<file path="config.mk">
export PLATFORM = asap7
export DESIGN_NAME = cache_req_issuer
export DESIGN_NICKNAME = d
export VERILOG_FILES = /design/src/rtl/ctrl_types_pkg.sv /design/src/rtl/cache_req_issuer.sv
export SDC_FILE = /design/constraint.sdc
export NUM_CORES = 1
export LEC_CHECK = 0
export ABC_AREA = 1
export BUFFER_PORTS_ARGS = -buffer_cell BUFx2_ASAP7_75t_R
export CORE_AREA = 1 1 17.1 17.3
export CORNER = TC
export DETAILED_ROUTE_END_ITERATION = 12
export DIE_AREA = 0 0 18.1 18.3
export GPL_TIMING_DRIVEN = 1
export PLACE_DENSITY = 0.75
export SLEW_MARGIN = 20
export SYNTH_ARGS = -nofsm -noshare
export SYNTH_HDL_FRONTEND = slang
export SYNTH_SLANG_ARGS = --single-unit
</file>
<file path="constraint.sdc">
# times in ps, capacitances in fF
create_clock -name clk -period 521 [get_ports clk]
set_input_delay 52.1 -clock clk [delete_from_list [all_inputs] [get_ports clk]]
set_output_delay 52.1 -clock clk [all_outputs]
set_load 10 [all_outputs]
</file>
<file path="src/rtl/ctrl_types_pkg.sv">
// Shared types for the cache controller and its host-side request issuer.
package ctrl_types_pkg;

  typedef enum logic [2:0] {
    NOOP   = 3'd0,
    READ   = 3'd1,
    UPSERT = 3'd2,
    DELETE = 3'd3
  } operation_e;

  typedef struct packed {
    logic done;
    logic error;
  } sub_cmd_t;

  typedef enum logic [1:0] {
    RS_OK      = 2'd0,
    RS_ERROR   = 2'd1,
    RS_TIMEOUT = 2'd2,
    RS_ILLEGAL = 2'd3
  } resp_status_e;

  typedef enum logic [1:0] {
    IS_IDLE  = 2'd0,
    IS_ISSUE = 2'd1,
    IS_RESP  = 2'd2
  } issuer_state_e;

endpackage

</file>
<file path="src/rtl/cache_req_issuer.sv">
// Host-side initiator: issues one operation to the cache controller, waits for
// done/error or timeout, and returns a status/read-data response to the host.
module cache_req_issuer
  import ctrl_types_pkg::*;
#(
  parameter int unsigned KEY_WIDTH      = 8,
  parameter int unsigned VALUE_WIDTH    = 64,
  parameter int unsigned TIMEOUT_CYCLES = 255
) (
  input  logic                   clk,
  input  logic                   rst_n,
  input  logic                   req_valid_i,
  output logic                   req_ready_o,
  input  logic [2:0]             req_op_i,
  input  logic [KEY_WIDTH-1:0]   req_key_i,
  input  logic [VALUE_WIDTH-1:0] req_value_i,
  output logic [2:0]             op_o,
  output logic [KEY_WIDTH-1:0]   key_o,
  output logic [VALUE_WIDTH-1:0] value_o,
  input  logic [1:0]             ctrl_result_i,
  input  logic [VALUE_WIDTH-1:0] ctrl_value_i,
  output logic                   resp_valid_o,
  input  logic                   resp_ready_i,
  output logic [1:0]             resp_status_o,
  output logic [VALUE_WIDTH-1:0] resp_value_o
);

  localparam int unsigned CntW = $clog2(TIMEOUT_CYCLES + 1);
  // Last cycle of the wait window: op_o stays valid for exactly TIMEOUT_CYCLES cycles.
  localparam logic [CntW-1:0] CntLast = CntW'(TIMEOUT_CYCLES - 1);

  issuer_state_e            state_q, state_d;
  logic [2:0]               op_q, op_d;
  logic [KEY_WIDTH-1:0]     key_q, key_d;
  logic [VALUE_WIDTH-1:0]   value_q, value_d;
  logic [CntW-1:0]          cnt_q, cnt_d;
  resp_status_e             status_q, status_d;
  logic [VALUE_WIDTH-1:0]   rvalue_q, rvalue_d;
  sub_cmd_t                 result;
  logic                     legal_op;

  assign result   = sub_cmd_t'(ctrl_result_i);
  assign legal_op = (req_op_i == READ) || (req_op_i == UPSERT) || (req_op_i == DELETE);

  always_comb begin
    state_d  = state_q;
    op_d     = op_q;
    key_d    = key_q;
    value_d  = value_q;
    cnt_d    = cnt_q;
    status_d = status_q;
    rvalue_d = rvalue_q;
    unique case (state_q)
      IS_IDLE: begin
        if (req_valid_i) begin
          op_d    = req_op_i;
          key_d   = req_key_i;
          value_d = req_value_i;
          cnt_d   = '0;
          if (legal_op) begin
            state_d = IS_ISSUE;
          end else begin
            state_d  = IS_RESP;
            status_d = RS_ILLEGAL;
            rvalue_d = '0;
          end
        end
      end
      IS_ISSUE: begin
        if (cnt_q != '1) begin
          cnt_d = cnt_q + 1'b1;
        end
        // Controller outcome beats a coincident timeout; error beats done.
        if (result.error) begin
          state_d  = IS_RESP;
          status_d = RS_ERROR;
          rvalue_d = '0;
        end else if (result.done) begin
          state_d  = IS_RESP;
          status_d = RS_OK;
          rvalue_d = (op_q == READ) ? ctrl_value_i : '0;
        end else if (cnt_q >= CntLast) begin
          state_d  = IS_RESP;
          status_d = RS_TIMEOUT;
          rvalue_d = '0;
        end
      end
      IS_RESP: begin
        if (resp_ready_i) begin
          state_d = IS_IDLE;
        end
      end
      default: state_d = IS_IDLE;
    endcase
  end

  always_ff @(posedge clk or negedge rst_n) begin
    if (!rst_n) begin
      state_q  <= IS_IDLE;
      op_q     <= NOOP;
      key_q    <= '0;
      value_q  <= '0;
      cnt_q    <= '0;
      status_q <= RS_OK;
      rvalue_q <= '0;
    end else begin
      state_q  <= state_d;
      op_q     <= op_d;
      key_q    <= key_d;
      value_q  <= value_d;
      cnt_q    <= cnt_d;
      status_q <= status_d;
      rvalue_q <= rvalue_d;
    end
  end

  assign req_ready_o   = (state_q == IS_IDLE);
  assign resp_valid_o  = (state_q == IS_RESP);
  assign op_o          = (state_q == IS_ISSUE) ? op_q : NOOP;
  assign key_o         = key_q;
  assign value_o       = value_q;
  assign resp_status_o = status_q;
  assign resp_value_o  = rvalue_q;

endmodule

</file>
==> results.json, run 1 <==
{
  "yosys.area.top_type_share_pct": 53.8,
  "wl_m4_um": 223,
  "critical_path_class": "reg -> reg",
  "dieArea_um2": 331,
  "cts_setup_buffers": 0,
  "ys_ff_latch": 151,
  "dpl.cell_count": 1273,
  "clk_pin_slew_ps": 19,
  "viasPerCell": 5.70,
  "drive_gt1_share_pct": 38.3,
  "place_congestion": 0.565,
  "setup_viol": 0,
  "yosysSeqAreaShare_pct": 53.8,
  "final_hold_viol_count": 0,
  "start_util_pct": 40.9,
  "core_um2": 260,
  "crit_fanout": 31,
  "finalNetCount": 1502,
  "m2_length_um": 823,
  "slowest_delay_ps": 82,
  "vias": 8487,
  "synth_cell_types": 22,
  "final_cells": 1490,
  "rows": 60,
  "grt_pass1_wl_mm": 3.92,
  "postCtsHoldBufs": 142,
  "ctsResizeCount": 0,
  "maxSlewHeadroom_pct": 33.0,
  "numCtsBuffers": 17,
  "power_mw": 1.73,
  "critical-path-top-delay-family": "simple AND/OR/NAND/NOR gates",
  "r2r_cells": 7,
  "io_pins": 288,
  "worst_slew_pin_slew_ps": 214,
  "dr.pass1.iters": 4,
  "avgRoutedWirePerCell_um": 1.74,
  "path_cells": "INVx2 > NAND2x1 > NOR2x1 > AND3x1 > BUFx6f > NAND2x1 > NAND2x1",
  "m3_wirelength_mm": 1.33,
  "final.setup.worst_slack_ps": 127,
  "synthCells": 749,
  "drc": 0,
  "diodes": 0,
  "clock_skew_ps": 6.23,
  "period_needed_ps": 394,
  "startpoint_type": "flop",
  "htreeDepth": 4,
  "fmax_mhz": 2540,
  "grt-ovfl-total": 0,
  "path_buf_inv": 2,
  "clk_latency_ps": 84,
  "p_leak_nw": 108,
  "period_share_pct": 75.5,
  "status": "completed",
  "cts_buffer_depth": 2,
  "yosys-top-cells-area": "DFFASRHQNx1, NAND2x1, OAI21x1",
  "end_kind": "flop",
  "cpMaxStageDelayCell": "DFFASRHQNx1",
  "syn_to_final_growth_pct": 45.4,
  "slew_violations": 0,
  "final_core_util_pct": 59.5,
  "hp-class": "in -> async",
  "cts_tree": "built",
  "grt_max_degree": 145,
  "cp.required_ps": 584,
  "crit_top_cell": "NAND2x1",
  "root_buffer": "BUFx4",
  "rsz0062_at_grt": "no",
  "p_per_area_nw_per_um2": 11200,
  "post-dp-hpwl_mm": 1.76,
  "synth_area_per_cell_um2": 0.142,
  "totalWireLength_mm": 2.59,
  "antenna_left": 0,
  "syn_area_um2": 106,
  "track_usage_pct": 9.13,
  "finalSetupTns_ps": 0,
  "irDropWorstVdd_v": 0.00802,
  "clock-sinks": 151,
  "arrival_ps": 456,
  "die_x_um": 18.1,
  "die_h_um": 18.3,
  "maxCapViolations": 0,
  "drtIter0Drc": 175,
  "pre_cts_ws_ps": 138,
  "ys_warn_count": 1,
  "path_depth": 7,
  "grt_pass1_vias": 8025,
  "io_buffers": 287,
  "synth_top_cell_by_area": "DFFASRHQNx1"
}
==> flip-flops by register name, summed over array words and instances (netlist names) <==
register and cells:
cnt_q 8, key_o 8, op_q 3, resp_status_o 2, resp_value_o 64, state_q 2, value_o 64
==> placed cells by master (no fill, tap or decap), types with 2 or more instances in the layout <==
cell | Yosys | routed
BUFx2 | 19 | 472
DFFASRHQNx1 | 151 | 151
TIEHIx1 | 1 | 151
INVx1 | 149 | 149
NAND2x1 | 136 | 136
NOR2x1 | 91 | 91
AO21x1 | 75 | 75
OAI21x1 | 71 | 71
BUFx10 | 0 | 19
AND3x1 | 6 | 6
AND2x2 | 5 | 5
OAI22x1 | 5 | 5
AOI21x1 | 4 | 4
CKINVDCx5p33 | 0 | 4
XOR2x2 | 3 | 3
OR3x1 | 3 | 3
INVx5 | 0 | 3
BUFx6f | 10 | 3
INVx2 | 2 | 2
XNOR2x2 | 2 | 2
NOR3x1 | 2 | 2
BUFx4 | 0 | 2
INVx3 | 0 | 2
CKINVDCx6p67 | 0 | 2
==> through the flow <==
stage / hold WS, ps / cell area [um2]
floorplan: 30.9 / 113
global placement: 57.1 / 135
detailed placement: 58.7 / 135
CTS: 0.0869 / 152
global route: -0.156 / 155
finish: 1.56 / 155
==> final timing paths <==
| check | end | start | slack (ps) |
|---|---|---|---|
| setup / recovery | resp_value_o[61] | state_q[0] | 127 |
| hold / removal | value_o[51] | rst_n | 2 |
| max in group asynchronous | value_o[9] | rst_n | 353 |
| setup reg to reg | resp_value_o[61] | state_q[0] | 127 |
| min in group clk | resp_value_o[24] | ctrl_value_i[24] | 3 |
| hold reg to reg | resp_value_o[62] | resp_value_o[62] | 58 |
==> final cells by class <==
class / instances / area (um2)
fill: 1278 / 105
multi-input combinational: 406 / 38.7
tie: 151 / 6.60
sequential: 151 / 57.2
timing repair buffer: 479 / 35.6
inverter: 151 / 6.63
clock inverter: 14 / 3.02
clock buffer: 18 / 3.44
tap: 120 / 3.50
==> power by group <==
part	total [mW]	switching [mW]	internal, mW
Combinational	0.916	0.653	0.263
Clock	0.315	0.160	0.155
Sequential	0.496	0.0781	0.417
Total	1.73	0.892	0.835
==> worst register-to-register path: stages, from the launching register on <==
cell and delay [ps]:
DFFASRHQNx1 82, INVx2 25, NAND2x1 49, NOR2x1 27, AND3x1 79, BUFx6f 54, NAND2x1 39, NAND2x1 17
==> cell usage after synthesis <==
cell type	instances
BUFx6f	10
AO21x1	75
AND2x2	5
INVx2	2
NAND2x1	136
OR3x1	3
DFFASRHQNx1	151
NOR3x1	2
OA21x2	1
BUFx2	19
XOR2x2	3
INVx1	149
BUFx3	11
OAI21x1	71
TIEHIx1	1
OAI22x1	5
AND3x1	6
XNOR2x2	2
AOI21x1	4
NAND3x1	1
NOR2x1	91
NOR2x2	1
==> kinds of logic (layout without fill, tap and decap cells) <==
| logic type | after synthesis | after routing | synth area share [%] |
|---|---|---|---|
| xor gates and xnor gates | 5 | 5 | 0.754 |
| DFF | 151 | 151 | 53.8 |
| AOI/OAI and AO/OA | 156 | 156 | 15.2 |
| other | 1 | 151 | 0.0411 |
| and+or+nand+nor | 245 | 245 | 20.4 |
| buffers and inverters | 191 | 662 | 9.81 |
==> per-layer routing <==
| metal | share of wire [%] | vias up | GRT usage [%] |
|---|---|---|---|
| M1 | - | 3304 | - |
| M2 | 32 | 4378 | 18.1 |
| M3 | 51 | 570 | 19.1 |
| M4 | 8.6 | 235 | 3.21 |
| M5 | 8.1 | 0 | 4.44 |
| M6 | 0 | 0 | 0 |
| M7 | 0 | - | 0 |
(Power assumes the default switching activity.)
==> run 2: changes to the inputs <==
- clock period: 521 -> 410 ps (I/O delays scaled with it)
==> run 2 against run 1 <==
Against the previous run: final area up 4.9%; setup slack worse by 67 ps; clock skew down 0.70 ps; die area unchanged; critical path type is now reg -> out; critical endpoint is now op_o[2]; largest cell class unchanged.
==> results.json, run 2 (same netlist as run 1, synthesis figures left out) <==
{
  "final_hold_viol_count": 0,
  "r2r-start": "state_q[0]",
  "cts_tree": "built",
  "drc": 0,
  "pwr-share-seq_pct": 28.4,
  "vias": 9099,
  "ctsResizeCount": 0,
  "end_kind": "output pin",
  "setup_viol": 0,
  "crit_fanout": 10,
  "slew_violations": 0,
  "track_usage_pct": 9.92,
  "status": "completed",
  "combPwrFrac_pct": 53.5,
  "die_x_um": 18.1,
  "r2r-end": "resp_value_o[2]",
  "clk_latency_ps": 84,
  "min-delay-start": "ctrl_result_i[0]",
  "grt-ovfl-total": 0,
  "period_share_pct": 85.2,
  "clkPwrFrac_pct": 18.1,
  "clock_skew_ps": 5.53,
  "m3_wirelength_mm": 1.42,
  "post-dp-hpwl_mm": 1.84,
  "p_per_area_nw_per_um2": 13700,
  "final_area_um2": 162,
  "fill_cells": 1240,
  "arrival_ps": 308,
  "grt_max_degree": 72,
  "final_core_util_pct": 62.4,
  "power_mw": 2.22,
  "fmax_mhz": 2860,
  "clock-sinks": 151,
  "root_buffer": "BUFx4",
  "p_leak_nw": 116,
  "finalNetCount": 1607,
  "die_h_um": 18.3,
  "start_util_pct": 40.9,
  "grt_pass1_wl_mm": 4.26,
  "rows": 60,
  "critical_path_class": "reg -> out",
  "totalWireLength_mm": 2.71,
  "core_um2": 260,
  "syn_to_final_growth_pct": 52.5,
  "antenna_left": 0,
  "hp-class": "in -> reg",
  "switching_share_pct": 51.4,
  "dpl_cell_area_um2": 135,
  "period_needed_ps": 349,
  "avgRoutedWirePerCell_um": 1.70,
  "diodes": 0,
  "io_buffers": 287,
  "p_int_mw": 1.08,
  "place_congestion": 0.550,
  "switchingPower_mw": 1.14,
  "clk_pin_slew_ps": 16,
  "dieArea_um2": 331,
  "drtIter0Drc": 160,
  "dr.pass1.iters": 3,
  "worst_slew_pin_slew_ps": 201,
  "drive_gt1_share_pct": 42.7,
  "numCtsBuffers": 17,
  "htreeDepth": 4,
  "r2r_cells": 6,
  "m2_length_um": 831,
  "cp.required_ps": 369,
  "cts_buffer_depth": 2,
  "maxSlewHeadroom_pct": 37.1,
  "regToRegSetupSlack_ps": 80,
  "rsz0062_at_grt": "no",
  "grt_pass1_vias": 8967,
  "min_to": "resp_status_o[1]",
  "layout_commonest_cell": "BUFx2",
  "wl_m4_um": 240,
  "startpoint_type": "flop",
  "viasPerCell": 5.70,
  "irDropWorstVdd_v": 0.00993,
  "mostFrequentLayoutCells": "BUFx2, DFFASRHQNx1, TIEHIx1, INVx1, NAND2x1",
  "maxCapViolations": 0,
  "finalSetupTns_ps": 0,
  "io_pins": 288,
  "holdPathStages": 4
}
[run 2: worst max-delay path by stage]
| stage | endpoint | slack [ps] | start |
|---|---|---|---|
| floorplan | resp_value_o[62] | 148 | state_q[0] |
| global placement | resp_value_o[24] | 98 | state_q[0] |
| detailed placement | resp_value_o[4] | 91 | state_q[0] |
| CTS | op_o[2] | 59 | state_q[1] |
| global route | op_o[2] | 45 | state_q[1] |
| finish | op_o[2] | 61 | state_q[1] |
[run 2: critical path, stage by stage, from the launching register on]
cell and delay [ps]:
DFFASRHQNx1 91, NAND2x1 34, BUFx3 38, NOR2x1 16
BUFx2 39
[run 2: metal layers]
layer | share of wire (%) | global-route usage (%)
M7 | 0 | 0
M2 | 31 | 19.0
M5 | 8.1 | 4.89
M3 | 52 | 21.1
M4 | 8.8 | 3.53
M6 | 0 | 0
[run 2: area by class of cell]
cell class	count	area [um2]	share of cell area [%]
clock buffers	18	3.44	2.12
clock inverters	14	2.81	1.73
inverters	151	6.63	4.09
multi-input cells	406	38.7	23.8
flip-flops and latches	151	57.2	35.3
well taps	120	3.50	2.16
tie cells	151	6.60	4.07
repair buffers	584	43.3	26.7
[run 2: power by group through the flow]
stage	Sequential, mW	Clock (mW)	Combinational, mW
after floorplan	0.622	0	0.948
after global placement	0.635	0	1.13
after detailed placement	0.638	0	1.14
after CTS	0.630	0.408	1.18
after global routing	0.638	0.419	1.23
final	0.631	0.402	1.19
[run 2: repair_timing]
item / 4_1_cts / 5_1_grt
setup buffers: 0 / 0
hold buffers: 264 / 19
hold endpoints to repair: 184 / 41
setup endpoints to repair: 0 / 0
[run 2: per-stage QoR]
stage                     instances  hold WS [ps]  setup slack (ps)
after CTS                      1576         -21.4              58.9
after global routing           1595          1.65              45.4
after detailed placement       1280          57.0              90.7
after global placement         1280          56.9              98.1
final                          1595          4.18              60.7
after floorplan                 899          19.8               148
